$ cat config.mk
export PLATFORM = ihp-sg13g2
export DESIGN_NAME = if_id_buffer_flat
export DESIGN_NICKNAME = d
export VERILOG_FILES = /design/src/rtl/if_id_buffer_if.sv /design/src/rtl/if_id_buffer.sv /design/src/flat_wrapper.sv
export SDC_FILE = /design/constraint.sdc
export NUM_CORES = 1
export LEC_CHECK = 0
export BUFFER_PORTS_ARGS = -buffer_cell sg13g2_buf_2
export CAP_MARGIN = 10
export CORE_AREA = 18 18 184 187
export DETAILED_ROUTE_END_ITERATION = 7
export DIE_AREA = 0 0 202 205
export PLACE_DENSITY_LB_ADDON = 0.08
export SLEW_MARGIN = 20
export SYNTH_ARGS = -nofsm -noshare
export SYNTH_HDL_FRONTEND = slang
export SYNTH_SLANG_ARGS = --single-unit
$ cat constraint.sdc
create_clock -name clk -period 1.05 [get_ports clk]
set_input_delay 0.0525 -clock clk [delete_from_list [all_inputs] [get_ports clk]]
set_output_delay 0.0525 -clock clk [all_outputs]
set_load 0.01 [all_outputs]
$ cat src/rtl/if_id_buffer_if.sv
// IF->ID buffer bus: fetch-side push port, decode-side pop port, flush and occupancy.
// A transfer happens on a rising edge where valid and ready are both high; valid never waits on ready.
interface if_id_buffer_if #(
  parameter int unsigned WIDTH = 32,
  parameter int unsigned DEPTH = 2
);
  localparam int unsigned CW = $clog2(DEPTH) + 1;

  logic             flush;
  logic             if_valid;
  logic [WIDTH-1:0] if_pc;
  logic [WIDTH-1:0] if_instruction;
  logic             if_ready;
  logic             id_valid;
  logic [WIDTH-1:0] id_pc;
  logic [WIDTH-1:0] id_instruction;
  logic             id_ready;
  logic [CW-1:0]    occupancy;

  modport master (
    output flush, if_valid, if_pc, if_instruction, id_ready,
    input  if_ready, id_valid, id_pc, id_instruction, occupancy
  );

  modport slave (
    input  flush, if_valid, if_pc, if_instruction, id_ready,
    output if_ready, id_valid, id_pc, id_instruction, occupancy
  );
endinterface

$ cat src/rtl/if_id_buffer.sv
// IF->ID pipeline buffer: small circular FIFO of {pc, instruction} with branch flush.
// Output is registered storage only, so there is no combinational path from if_* to id_*.
module if_id_buffer #(
  parameter int unsigned      WIDTH = 32,
  parameter int unsigned      DEPTH = 2,
  parameter logic [WIDTH-1:0] NOP   = '0
) (
  input  logic         clk,
  input  logic         rst,
  if_id_buffer_if.slave bus
);
  localparam int unsigned   AW   = $clog2(DEPTH);
  localparam int unsigned   CW   = AW + 1;
  localparam logic [CW-1:0] FULL = CW'(DEPTH);

  logic [WIDTH-1:0] r_pc    [DEPTH];
  logic [WIDTH-1:0] r_instr [DEPTH];
  logic [AW-1:0]    r_wr_ptr;
  logic [AW-1:0]    r_rd_ptr;
  logic [CW-1:0]    r_count;

  logic w_full;
  logic w_empty;
  logic w_if_ready;
  logic w_push;
  logic w_pop;

  assign w_full     = (r_count == FULL);
  assign w_empty    = (r_count == '0);
  // Full blocks push even if the head pops this cycle: keeps if_ready off the id_ready path.
  assign w_if_ready = ~w_full & ~bus.flush;
  assign w_push     = bus.if_valid & w_if_ready;
  assign w_pop      = ~w_empty & bus.id_ready & ~bus.flush;

  assign bus.if_ready       = w_if_ready;
  assign bus.id_valid       = ~w_empty;
  assign bus.id_pc          = w_empty ? '0  : r_pc[r_rd_ptr];
  assign bus.id_instruction = w_empty ? NOP : r_instr[r_rd_ptr];
  assign bus.occupancy      = r_count;

  always_ff @(posedge clk or negedge rst) begin
    if (!rst) begin
      r_wr_ptr <= '0;
      r_rd_ptr <= '0;
      r_count  <= '0;
    end else if (bus.flush) begin
      r_wr_ptr <= '0;
      r_rd_ptr <= '0;
      r_count  <= '0;
    end else begin
      if (w_push) r_wr_ptr <= r_wr_ptr + AW'(1);
      if (w_pop)  r_rd_ptr <= r_rd_ptr + AW'(1);
      case ({w_push, w_pop})
        2'b10:   r_count <= r_count + CW'(1);
        2'b01:   r_count <= r_count - CW'(1);
        default: r_count <= r_count;
      endcase
    end
  end

  // Writes are gated by push, so undriven fetch data while if_valid=0 never lands in storage.
  always_ff @(posedge clk or negedge rst) begin
    if (!rst) begin
      for (int i = 0; i < DEPTH; i++) begin
        r_pc[i]    <= '0;
        r_instr[i] <= NOP;
      end
    end else if (w_push) begin
      r_pc[r_wr_ptr]    <= bus.if_pc;
      r_instr[r_wr_ptr] <= bus.if_instruction;
    end
  end
endmodule
$ cat src/flat_wrapper.sv
// flat-port wrapper written by rule: the top's interface ports become plain ports
module if_id_buffer_flat 
#(
  parameter int unsigned      WIDTH = 32,
  parameter int unsigned      DEPTH = 2,
  parameter logic [WIDTH-1:0] NOP   = '0
)
  (clk, rst, bus_flush, bus_if_valid, bus_if_pc, bus_if_instruction, bus_id_ready, bus_if_ready, bus_id_valid, bus_id_pc, bus_id_instruction, bus_occupancy);
  if_id_buffer_if #(.WIDTH(WIDTH), .DEPTH(DEPTH)) bus_i ();
  input  logic clk;
  input  logic rst;
  input wire logic [$bits(bus_i.flush)-1:0] bus_flush;
  input wire logic [$bits(bus_i.if_valid)-1:0] bus_if_valid;
  input wire logic [$bits(bus_i.if_pc)-1:0] bus_if_pc;
  input wire logic [$bits(bus_i.if_instruction)-1:0] bus_if_instruction;
  input wire logic [$bits(bus_i.id_ready)-1:0] bus_id_ready;
  output wire logic [$bits(bus_i.if_ready)-1:0] bus_if_ready;
  output wire logic [$bits(bus_i.id_valid)-1:0] bus_id_valid;
  output wire logic [$bits(bus_i.id_pc)-1:0] bus_id_pc;
  output wire logic [$bits(bus_i.id_instruction)-1:0] bus_id_instruction;
  output wire logic [$bits(bus_i.occupancy)-1:0] bus_occupancy;
  assign bus_i.flush = bus_flush;
  assign bus_i.if_valid = bus_if_valid;
  assign bus_i.if_pc = bus_if_pc;
  assign bus_i.if_instruction = bus_if_instruction;
  assign bus_i.id_ready = bus_id_ready;
  assign bus_if_ready = bus_i.if_ready;
  assign bus_id_valid = bus_i.id_valid;
  assign bus_id_pc = bus_i.id_pc;
  assign bus_id_instruction = bus_i.id_instruction;
  assign bus_occupancy = bus_i.occupancy;
  if_id_buffer #(.WIDTH(WIDTH), .DEPTH(DEPTH), .NOP(NOP)) u_core (.clk(clk), .rst(rst), .bus(bus_i));
endmodule
Yosys cells after proc, flatten, opt, wreduce, memory -nomap -nowiden
Cells that the tools add are included.
Widths: inputs -> output; s select.
{ "word_totals": {"latch_bits": 0, "mem_bits_rw": 0, "memories": 0, "ff_bits": 132, "inputBits": 69, "romBits": 0, "elab_cells": 49, "output_inout_bits": 68} }
{ "classes": {"reduce_logical": 5, "n_lt_le_gt_ge": 3, "n_bitwise": 9, "multipliers": 0, "div": 0, "eq_ne": 3, "muxes": 18, "n_addsub": 4, "shifts": 0} }
{ "ops": {"columns": ["op", "n"], "rows": [
  ["$mux 32", 9],
  ["$bwmux 64", 2],
  ["$demux 32 s1", 1],
  ["$and 1x1->1", 4],
  ["$eq 2x2->1 const B", 2],
  ["$ge 2x2->1 const B", 2],
  ["$mux 1", 4],
  ["$not 1->2", 2],
  ["$pmux 2 s2", 1],
  ["$reduce_bool 2->1", 2],
  ["$not 1->1", 3],
  ["$reduce_bool 3->1", 1],
  ["$add 1x1->1 const B", 2],
  ["$add 2x1->2 const B", 1],
  ["$eq 2x1->1 const B", 1],
  ["$logic_not 2->1", 1],
  ["$lt 2x1->1 const B", 1],
  ["$mux 2", 1],
  ["$sub 2x1->2 const B", 1],
  ["$logic_and 1x1->1", 1]
]} }

Depth between registers and ports, before layout
Gate-level depths: netlist of the first run.
{ "depth": {"word_depth": 7, "ltp_mapped": 6, "mapped_depth_nobuf": 3} }

Worst setup path before layout of the first run
No wires, ideal clock.
{ "synth_timing": {"kind": "register -> register", "start": "register u_core.r_count[0] (netlist: u_core.bus.occupancy[0])", "end": "register u_core.r_instr[0] (netlist name)", "synth_period_minus_slack_ns": 1.040, "n_path_buf": 3, "setup_time_ns": 0.118, "path_stages_with_launch": 7, "setup_slack_ns": 0.010, "required_ns": 0.932, "arrival_ns": 0.922, "cell_sequence": "dfrbpq_1 buf_16 nand2b_2 nand4_1 buf_8 buf_16 mux2_1"} }
{ "synth_via": {"elab_chain_cells": 4} }
{ "synth_rtl": {"columns": ["item", "line_no", "rtl"], "rows": [
  ["start, declared", "if_id_buffer.sv:20", "logic [CW-1:0] r_count;"],
  ["start signal, assigned", "if_id_buffer.sv:54", "2'b10: r_count <= r_count + CW'(1);"],
  ["start signal, assigned", "if_id_buffer.sv:55", "2'b01: r_count <= r_count - CW'(1);"],
  ["start signal, assigned", "if_id_buffer.sv:56", "default: r_count <= r_count;"],
  ["$eq 2x2->1", "if_id_buffer.sv:28", "assign w_full = (r_count == FULL);"],
  ["$not 1->1", "if_id_buffer.sv:31", "assign w_if_ready = ~w_full & ~bus.flush;"],
  ["$and 1x1->1", "if_id_buffer.sv:31", null],
  ["$and 1x1->1", "if_id_buffer.sv:32", "assign w_push = bus.if_valid & w_if_ready;"],
  ["end signal, assigned by index", "if_id_buffer.sv:70", "r_instr[r_wr_ptr] <= bus.if_instruction;"],
  ["end, declared", "if_id_buffer.sv:17", "logic [WIDTH-1:0] r_instr [DEPTH];"]
]} }
No other way between the ends.
A chain may end at the register's enable or synchronous reset.

Final worst setup path of the first run
{ "layout_timing": {"start": "register u_core.r_rd_ptr", "end": "output bus_id_pc[11]"} }
{ "layout_via": {"elab_chain_cells": 5} }
{ "layout_rtl": {"columns": ["item", "line_no", "rtl"], "rows": [
  ["start, declared", "if_id_buffer.sv:19", "logic [AW-1:0] r_rd_ptr;"],
  ["start signal, assigned", "if_id_buffer.sv:52", "if (w_pop) r_rd_ptr <= r_rd_ptr + AW'(1);"],
  ["$not 1->2 (not written as such)", "if_id_buffer.sv:37", "assign bus.id_pc = w_empty ? '0 : r_pc[r_rd_ptr];"],
  ["$mux 32 (not written as such) (3 in a row)", "if_id_buffer.sv:37", null],
  ["$mux 32", "if_id_buffer.sv:37", null],
  ["end, declared", "flat_wrapper.sv:19", "output wire logic [$bits(bus_i.id_pc)-1:0] bus_id_pc;"]
]} }
No other way between the ends. The select of a mux whose other input is x is not followed.

==> results of run 1 <==
-- power by group --
group | total [mW] | switching (mW) | internal, mW
Sequential | 8.71 | 0.409 | 8.30
Clock | 6.37 | 1.85 | 4.52
Combinational | 2.70 | 0.995 | 1.70
Total | 17.8 | 3.25 | 14.5
-- cell usage in the layout, fill, tap and decap left out --
cell type        n
nor2_2           2
nand2_2          3
dlygate4sd3_1   67
nor2_1           2
nand2_1         62
nand4_1          1
dfrbpq_1       130
nor2b_2          1
nor2b_1          3
mux2_1         128
dfrbpq_2         2
buf_8           75
nand3b_1         1
inv_1            7
nand3_1          1
xor2_1           1
buf_2          151
nand2b_1        64
nand2b_2         1
buf_4            5
buf_16          38
buf_1           43
a22oi_1          2
a21oi_1          5
o21ai_1          3
a21oi_2         62
nor4_2           1
-- how the worst max path moves through the flow --
stage | slack [ns] | startpoint | depth (start not counted) | endpoint
2_1_floorplan | 0.01 | u_core.bus.occupancy[0]$_DFFE_PN0P_ | 6 | u_core.r_instr[0]$_DFFE_PN0P_
5_1_grt | -0.20 | u_core.r_rd_ptr$_DFFE_PN0P_ | 6 | bus_id_instruction[18]
4_1_cts | -0.12 | u_core.bus.occupancy[1]$_DFFE_PN0P_ | 7 | bus_id_pc[13]
3_5_place_dp | 0.01 | u_core.bus.occupancy[0]$_DFFE_PN0P_ | 5 | u_core.r_instr[2]$_DFFE_PN0P_
3_3_place_gp | 0.04 | u_core.bus.occupancy[1]$_DFFE_PN0P_ | 5 | u_core.r_pc[56]$_DFFE_PN0P_
6_report | -0.13 | u_core.r_rd_ptr$_DFFE_PN0P_ | 6 | bus_id_pc[11]
-- worst register-to-register path: stages (launching register included) --
cell and delay, ns:
dfrbpq_1 0.17, buf_1 0.07, nor2b_2 0.10, nor4_2 0.14, buf_2 0.14, buf_8 0.11, buf_8 0.09, mux2_1 0.16
-- registers in the layout, indices dropped and copies added (netlist names) --
signal and cells:
u_core.r_instr 64, u_core.r_pc 64, u_core.bus.occupancy 2, u_core.r_rd_ptr 1
u_core.r_wr_ptr 1
-- layer usage --
metal	routed length, µm	vias to the layer above	share of wire, %	GRT usage, %
Metal1	-	2566	-	-
Metal2	13900	2167	56	20.1
Metal3	10600	20	43	12.2
Metal4	74	2	0.30	0
Metal5	6	-	0.024	0
-- timing repair --
item | in CTS | in global routing
setup endpoints to repair | 65 | 188
gates cloned | 0 | 0
gates resized for setup | 140 | 58
hold buffers | 67 | 0
hold endpoints to repair | 132 | 0
setup buffers | 8 | 18
pin swaps | 17 | 10
-- through the flow --
step | instances | TNS, ns | worst slack [ns]
2_1_floorplan | 518 | 0 | 0.0104
3_3_place_gp | 718 | 0 | 0.0361
3_5_place_dp | 718 | 0 | 0.0129
4_1_cts | 846 | -6.47 | -0.123
5_1_grt | 861 | -17.11 | -0.202
6_report | 861 | -8.14 | -0.125
-- cells by family after synthesis --
group / after synthesis / synth area share (%)
muxes: 128 / 20.4
AOI/OAI and AO/OA: 72 / 5.76
xor gates and xnor gates: 1 / 0.127
buffers and inverters: 43 / 6.53
DFF: 132 / 56.8
and+or+nand+nor: 142 / 10.4
-- layout make-up --
cell class | instances | area share [%]
Timing Repair Buffer | 330 | 27.8
Clock buffer | 49 | 8.65
Multi-Input combinational cell | 343 | 26.1
Clock inverter | 4 | 0.125
Sequential cell | 132 | 37.2
Inverter | 3 | 0.0939
==> flow_metrics.py, run 1 <==
metrics = {
    "power_and_ir_drop": {
        "leakage_nw": 828,
        "pwr_density_cell_nw_per_um2": 1020,
        "finalPower_mw": 17.8,
        "irDropWorstVdd_mv": 8.75,
    },
    "synth": {
        "avgSynthCellArea_um2": 22.0,
        "yosysSeqAreaShare_pct": 56.8,
        "synth_seq_cells": 132,
        "ys_top_cells_by_area": "dfrbpq_1, mux2_1, a21oi_1",
        "yosysMostFrequentCell": "dfrbpq_1",
        "synth_cell_types": 22,
        "synthCells": 518,
        "synth_common_cells": "dfrbpq_1, mux2_1, a21oi_1",
        "synth_top_flop_cell": "dfrbpq_1",
        "synth_largest_area_cell": "dfrbpq_1",
        "synth_nets": 587,
        "netlist_area_um2": 11400,
        "synth_top_area_share_pct": 56.8,
        "ys_warn_count": 1,
    },
    "worst_setup_path": {
        "path_cells": "buf_8 > buf_8 > buf_8 > nand2b_1 > a21oi_2 > buf_2",
        "max_stage_delay_ns": 0.21,
        "timing.rr.start": "u_core.bus.occupancy[1]$_DFFE_PN0P_",
        "cp_max_fo": 8,
        "critPathTopFamily": "buffers and inverters",
        "r2r_cells": 7,
        "cp_num_buf_inv": 4,
        "endpoint_kind": "output port",
        "r2r-end": "u_core.r_instr[34]$_DFFE_PN0P_",
        "path_common_cell": "buf_8",
        "critical_path_class": "reg -> out",
        "cpMaxStageDelayCell": "dfrbpq_2",
        "worst-endpoint-required_ns": 1.00,
        "crit_path_start_kind": "register",
        "rrSetupSlack_ns": -0.06,
        "cp.arrival_ns": 1.12,
    },
    "timing": {
        "period_minus_slack_ns": 1.18,
        "worst_pin_slew_ns": 0.247,
        "drv_fanout": 1,
        "hold_violations": 0,
        "timing_max_transition_violations_final": 0,
        "fin_crit_sh_pct": 112,
        "hold_slack_ns": 0.0378,
        "fin_ws_ns": -0.125,
        "rsz0062_at_grt": "true",
        "slew_headroom_pct": 90.2,
        "max_freq_ghz": 0.851,
        "finalSetupViolCount": 129,
        "skew_ns": 0.00425,
    },
    "grt": {
        "grt_usage_pct": 7.84,
        "grt_overflow": 0,
        "grt_pass1_vias": 5306,
        "antenna_found_initial": 0,
        "grt_max_degree": 17,
        "grt_pass1_wl_um": 37000,
    },
    "floorplanning": {
        "die_y_um": 205,
        "n_tap_cell": 0,
        "die_area_um2": 41400,
        "rows": 44,
        "dieWidth_um": 202,
        "core_um2": 27500,
        "io_pins": 137,
        "initial_utilization_pct": 41.4,
    },
    "clock_network": {
        "cts_buffers": 49,
        "clockBufferDepth": 3,
        "cts.sinks": 132,
        "cts_root_buffer": "buf_8",
        "cts_tree": "done",
        "clk_latency_ns": 0.37,
        "h-tree-depth": 5,
        "clk_pin_slew_ns": 0.02,
    },
    "routing": {
        "routedWlPerCell_um": 28.5,
        "drt-initial-drc-count": 149,
        "drc": 0,
        "num_vias": 4755,
        "via_per_inst": 5.52,
        "finalWirelength_um": 24600,
        "final_antenna_net_count": 0,
        "firstDrtPassIters": 4,
    },
    "outcome": {
        "status": "finished with violations",
        "violations": "fanout limit, setup timing",
    },
    "cells_and_area": {
        "final_core_util_pct": 63.1,
        "layout.nets": 928,
        "fillCellCount": 1319,
        "area_growth_syn_to_layout_pct": 52.6,
        "final_area_um2": 17400,
        "multiInputGateArea_um2": 4540,
        "n_antenna_cell": 0,
        "register_area_um2": 6470,
        "drive_gt1_share_pct": 39.6,
    },
    "placed_design": {
        "port-buffer-count": 136,
        "hpwl_um": 17000,
        "place_area_um2": 13000,
        "gp_congestion": 0.534,
    },
    "hold_path": {
        "hp-class": "in -> async",
    },
    "run": {
        "max_cap_viol_count": 0,
    },
}
Note: power is estimated with default switching activity, not from simulation.
==> inputs of run 2 (changes only) <==
CTS_BUF_LIST = sg13g2_buf_8   (was not set)
==> run 2 against run 1 <==
Effect of this change: the flow still finishes with violations (fanout limit, setup timing); global-route usage about the same; clock skew decreased by 0.00065 ns; cell area decreased by 3.3%; flip-flop and latch count unchanged; maximum frequency increased by 7.0%; sequential share of layout area increased by 1.3 points; clock power decreased by 20%; combinational power decreased by 3%; core utilization decreased by 2.1 points; critical endpoint is now u_core.r_instr[52]$_DFFE_PN0P_; largest cell class unchanged; largest power group unchanged.
==> flow_metrics.py, run 2 (synthesis results as in run 1) <==
metrics = {
    "outcome": {
        "status": "finished with violations",
        "violations": "fanout limit, setup timing",
    },
    "hold_path": {
        "min_to": "u_core.bus.occupancy[1]$_DFFE_PN0P_",
        "worstHoldPathCells": 3,
        "hp-class": "in -> reg",
        "hold_start": "bus_flush",
    },
    "power_and_ir_drop": {
        "pwr_density_cell_nw_per_um2": 976,
        "irDropWorstVdd_mv": 9.60,
        "leakage_nw": 849,
        "finalPower_mw": 16.4,
    },
    "routing": {
        "drt-metal2-wl_um": 13500,
        "finalWirelength_um": 24200,
        "wl_metal3_um": 10600,
        "routedWlPerCell_um": 28.3,
        "wl_metal4_um": 128,
        "drt-initial-drc-count": 162,
        "num_vias": 4715,
        "drc": 0,
        "via_per_inst": 5.52,
        "firstDrtPassIters": 4,
        "final_antenna_net_count": 0,
    },
    "floorplanning": {
        "die_y_um": 205,
        "core_um2": 27500,
        "n_tap_cell": 0,
        "die_area_um2": 41400,
        "io_pins": 137,
        "rows": 44,
        "initial_utilization_pct": 41.4,
        "dieWidth_um": 202,
    },
    "timing": {
        "timing_max_transition_violations_final": 0,
        "slew_headroom_pct": 90.3,
        "drv_fanout": 1,
        "period_minus_slack_ns": 1.10,
        "rsz0062_at_grt": "true",
        "hold_violations": 0,
        "fin_crit_sh_pct": 105,
        "finalSetupViolCount": 120,
        "skew_ns": 0.00360,
        "fin_ws_ns": -0.0487,
        "worst_pin_slew_ns": 0.244,
        "max_freq_ghz": 0.910,
    },
    "clock_network": {
        "clockBufferDepth": 3,
        "clk_latency_ns": 0.30,
        "cts.sinks": 132,
        "cts_buffers": 49,
        "clk_pin_slew_ns": 0.03,
        "h-tree-depth": 5,
        "cts_root_buffer": "buf_8",
        "cts_tree": "done",
    },
    "placed_design": {
        "place_area_um2": 13000,
        "hpwl_um": 17000,
        "gp_congestion": 0.534,
        "port-buffer-count": 136,
    },
    "worst_setup_path": {
        "endpoint_kind": "register",
        "rrSetupSlack_ns": -0.05,
        "crit_path_start_kind": "register",
        "worst-endpoint-required_ns": 1.23,
        "cp_max_fo": 6,
        "r2r-end": "u_core.r_instr[52]$_DFFE_PN0P_",
        "critical_path_class": "reg -> reg",
        "r2r_cells": 7,
        "timing.rr.start": "u_core.bus.occupancy[1]$_DFFE_PN0P_",
        "cp.arrival_ns": 1.28,
    },
    "cells_and_area": {
        "drive_gt1_share_pct": 39.3,
        "layout.nets": 921,
        "final_area_um2": 16800,
        "area_growth_syn_to_layout_pct": 47.6,
        "final_common_cell": "buf_2",
        "most-common-layout-cells": "buf_2, dfrbpq_1, mux2_1",
        "n_antenna_cell": 0,
    },
    "grt": {
        "grt_usage_pct": 7.79,
        "antenna_found_initial": 0,
        "grt_pass1_vias": 5302,
        "grt_pass1_wl_um": 36800,
        "grt_max_degree": 17,
        "grt_overflow": 0,
    },
    "run": {
        "max_cap_viol_count": 0,
    },
}
==> run 2: cell types whose count changed in the layout (fill, tap and decap cells not counted), moves of 2 or more <==
cell           previous run  this run
a21oi_2                  62        54
buf_2                   151       154
nand2_2                   3         7
a21oi_1                   5        13
dlygate4sd3_1            67        65
nand2_1                  62        58
buf_8                    75        90
buf_16                   38        19
buf_1                    43        39
==> run 2: worst max-delay path, stage by stage (launching register included) <==
cell	delay (ns)
dfrbpq_2	0.19
buf_1	0.07
nor2b_2	0.09
nor4_2	0.14
buf_2	0.13
buf_8	0.10
buf_4	0.11
mux2_1	0.16
==> run 2: area by class of cell <==
cell class | instances | area (µm²)
Clock inverter | 4 | 21.8
Timing Repair Buffer | 323 | 4640
Clock buffer | 49 | 1160
Inverter | 3 | 16.3
Multi-Input combinational cell | 343 | 4510
Sequential cell | 132 | 6470
Fill cell | 1355 | 10700
==> run 2: worst max-delay path by stage <==
stage                                                    from                              to  depth (start not counted)
after floorplan           u_core.bus.occupancy[0]$_DFFE_PN0P_   u_core.r_instr[0]$_DFFE_PN0P_                          6
after global placement    u_core.bus.occupancy[1]$_DFFE_PN0P_     u_core.r_pc[56]$_DFFE_PN0P_                          5
after detailed placement  u_core.bus.occupancy[0]$_DFFE_PN0P_   u_core.r_instr[2]$_DFFE_PN0P_                          5
after CTS                 u_core.bus.occupancy[1]$_DFFE_PN0P_                   bus_id_pc[12]                          7
after global routing              u_core.r_rd_ptr$_DFFE_PN0P_                   bus_id_pc[23]                          6
final                     u_core.bus.occupancy[1]$_DFFE_PN0P_  u_core.r_instr[52]$_DFFE_PN0P_                          7
==> run 2: where the power goes <==
group | internal, mW | switching, mW | total, mW
combinational | 1.66 | 0.965 | 2.62
sequential | 8.30 | 0.412 | 8.71
clock | 3.42 | 1.66 | 5.07
==> run 2: routing by layer <==
layer,GRT usage [%],vias up,share of wire (%)
Metal3,12.5,20,44
Metal1,-,2551,-
Metal5,0,-,0
Metal4,0,0,0.53
Metal2,19.5,2144,56
==> run 2: stage by stage <==
step / setup WS (ns) / hold WS (ns) / util (%) / setup TNS, ns / instances
global route: -0.113 / 0.0315 / 61.1 / -11.73 / 854
detailed placement: 0.0129 / 0.253 / 47.2 / 0 / 718
global placement: 0.0361 / 0.251 / 47.2 / 0 / 718
CTS: -0.0663 / 0.0168 / 59.1 / -2.80 / 844
floorplan: 0.0104 / 0.150 / - / 0 / 518
finish: -0.0487 / 0.0375 / 61.1 / -2.54 / 854
==> run 2: timing repair <==
item / in CTS / in global routing
pin swaps: 14 / 19
hold endpoints to repair: 130 / 0
endpoints found under the setup margin: 66 / 187
setup buffers: 8 / 10
hold buffers: 65 / 0
gates resized for setup: 134 / 51
==> inputs of run 3 (changes only) <==
CORE_AREA = 18 18 169 172   (was 18 18 184 187)
DIE_AREA = 0 0 187 190   (was 0 0 202 205)
RECOVER_POWER = 100   (was not set)
==> run 3 against run 2 <==
Effect of this change: the run still ends with fanout limit, setup timing unresolved; combinational power is essentially flat; core utilization grew 13 points; clock power is essentially flat; routed wire length shrank 0.62%.
==> flow_metrics.py, run 3 (synthesis results as in run 1) <==
metrics = {
    "worst_setup_path": {
        "worstSetupStartpoint": "u_core.bus.occupancy[0]$_DFFE_PN0P_",
        "endpoint_kind": "register",
        "worst-endpoint-required_ns": 1.23,
        "cp.arrival_ns": 1.30,
        "critical_path_class": "reg -> reg",
        "cp_max_fo": 8,
        "crit_path_start_kind": "register",
        "timing.rr.start": "u_core.bus.occupancy[0]$_DFFE_PN0P_",
    },
    "clock_network": {
        "h-tree-depth": 5,
        "clockBufferDepth": 3,
        "cts.sinks": 132,
        "cts_buffers": 49,
        "clk_pin_slew_ns": 0.02,
        "cts_root_buffer": "buf_8",
        "clk_latency_ns": 0.30,
        "cts_tree": "done",
    },
    "routing": {
        "final_antenna_net_count": 0,
        "via_per_inst": 5.66,
        "drc": 0,
        "drt-initial-drc-count": 204,
        "firstDrtPassIters": 4,
        "finalWirelength_um": 24000,
        "routedWlPerCell_um": 28.2,
        "num_vias": 4819,
    },
    "floorplanning": {
        "core_um2": 22800,
        "io_pins": 137,
        "rows": 40,
        "die_area_um2": 35500,
        "n_tap_cell": 0,
        "dieWidth_um": 187,
        "initial_utilization_pct": 50.0,
        "die_y_um": 190,
    },
    "cells_and_area": {
        "multiInputGateArea_um2": 4500,
        "register_area_um2": 6470,
        "n_antenna_cell": 0,
        "layout.nets": 918,
        "fillCellCount": 924,
        "final_area_um2": 16900,
        "final_core_util_pct": 74.0,
        "final_common_cell": "buf_2",
        "most-common-layout-cells": "buf_2, dfrbpq_1, mux2_1",
        "area_growth_syn_to_layout_pct": 47.9,
        "drive_gt1_share_pct": 38.1,
    },
    "timing": {
        "finalSetupViolCount": 145,
        "skew_ns": 0.00518,
        "hold_slack_ns": 0.0613,
        "rsz0062_at_grt": "true",
        "fin_crit_sh_pct": 107,
        "timing_max_transition_violations_final": 0,
        "period_minus_slack_ns": 1.12,
        "drv_fanout": 1,
        "max_freq_ghz": 0.891,
        "slew_headroom_pct": 90.6,
        "fin_ws_ns": -0.0721,
        "worst_pin_slew_ns": 0.235,
        "hold_violations": 0,
    },
    "hold_path": {
        "hold_start": "bus_if_valid",
        "hp-class": "in -> reg",
    },
    "power_and_ir_drop": {
        "intPower_mw": 13.4,
        "pwr_density_cell_nw_per_um2": 975,
        "p_seq_share_pct": 53.0,
        "irDropWorstVdd_mv": 16.5,
        "netSwitchingFraction_pct": 18.5,
        "p_switching_mw": 3.05,
        "clockPowerShare_pct": 30.9,
        "combPwrFrac_pct": 16.1,
        "leakage_nw": 560,
    },
    "grt": {
        "grt_overflow": 0,
        "grt_usage_pct": 8.99,
        "grt_pass1_wl_um": 36800,
        "antenna_found_initial": 0,
        "grt_max_degree": 17,
        "grt_pass1_vias": 5358,
    },
    "placed_design": {
        "gp_congestion": 0.518,
        "place_area_um2": 13100,
        "port-buffer-count": 136,
        "hpwl_um": 16600,
    },
    "outcome": {
        "violations": "fanout limit, setup timing",
        "status": "finished with violations",
    },
    "run": {
        "max_cap_viol_count": 0,
    },
}
run 3: changes by cell type in the layout (fill, tap and decap cells not counted), moves of 2 or more:
cell,previous run,this run
a21oi_1,13,11
a21oi_2,54,56
buf_1,39,46
buf_16,19,25
buf_2,154,147
buf_8,90,79
dlygate4sd3_1,65,67
nand2_1,58,60
nand2_2,7,5
run 3: worst paths after layout:
kind / to / slack [ns] / depth (start not counted)
max: u_core.r_pc[46]$_DFFE_PN0P_ / -0.07 / 7
min: u_core.r_wr_ptr$_DFFE_PN0P_ / 0.06 / 4
max reg2reg: u_core.r_pc[46]$_DFFE_PN0P_ / -0.07 / 7
min reg2reg: u_core.r_pc[45]$_DFFE_PN0P_ / 0.31 / 1
max in group asynchronous: u_core.r_pc[41]$_DFFE_PN0P_ / -0.06 / 5
min in group asynchronous: u_core.r_instr[17]$_DFFE_PN0P_ / 0.38 / 2
run 3: layout make-up:
class	instances	share of cell area [%]
multi-input cells	343	26.7
repair buffers	320	27.7
clock buffers	49	6.86
flip-flops and latches	132	38.4
clock inverters	4	0.129
inverters	3	0.172
run 3: worst max-delay path, stage by stage (launching register included):
cell and delay (ns):
dfrbpq_2 0.19, buf_1 0.08, nor2b_1 0.05, nor4_1 0.18, buf_8 0.17, buf_16 0.10
buf_16 0.07, mux2_1 0.15
run 3: repair_timing:
action,in CTS,in global routing
setup buffers,9,7
gates resized for setup,113,75
pin swaps,30,4
hold buffers,67,0
endpoints found under the hold margin,135,0
endpoints found under the setup margin,111,136
run 3: metrics by stage:
stage | TNS [ns] | worst slack, ns | std cells | power, mW
after floorplan | 0 | 0.0104 | 518 | 9.90
after global placement | -0.0965 | -0.0135 | 715 | 10.7
after detailed placement | -0.613 | -0.0441 | 715 | 10.7
after CTS | -2.95 | -0.0569 | 844 | 16.3
after global routing | -17.38 | -0.137 | 851 | 17.0
final | -5.04 | -0.0721 | 851 | 16.4
run 3: power groups by stage:
stage          combinational, mW  clock, mW  sequential, mW
3_5_place_dp                1.96          0            8.75
2_1_floorplan               1.29          0            8.61
3_3_place_gp                1.92          0            8.73
6_report                    2.65       5.07            8.72
4_1_cts                     2.44       5.10            8.71
5_1_grt                     2.86       5.38            8.81
run 3: layer usage:
layer   global-route usage, %  vias to the layer above  share of wire (%)  wire, µm
Metal2                   22.6                     2214                 57     13600
Metal4                  0.271                        3                2.0       490
Metal3                   13.9                       50                 41      9910
Metal5                      0                        -              0.054        13
Metal1                      -                     2552                  -         -
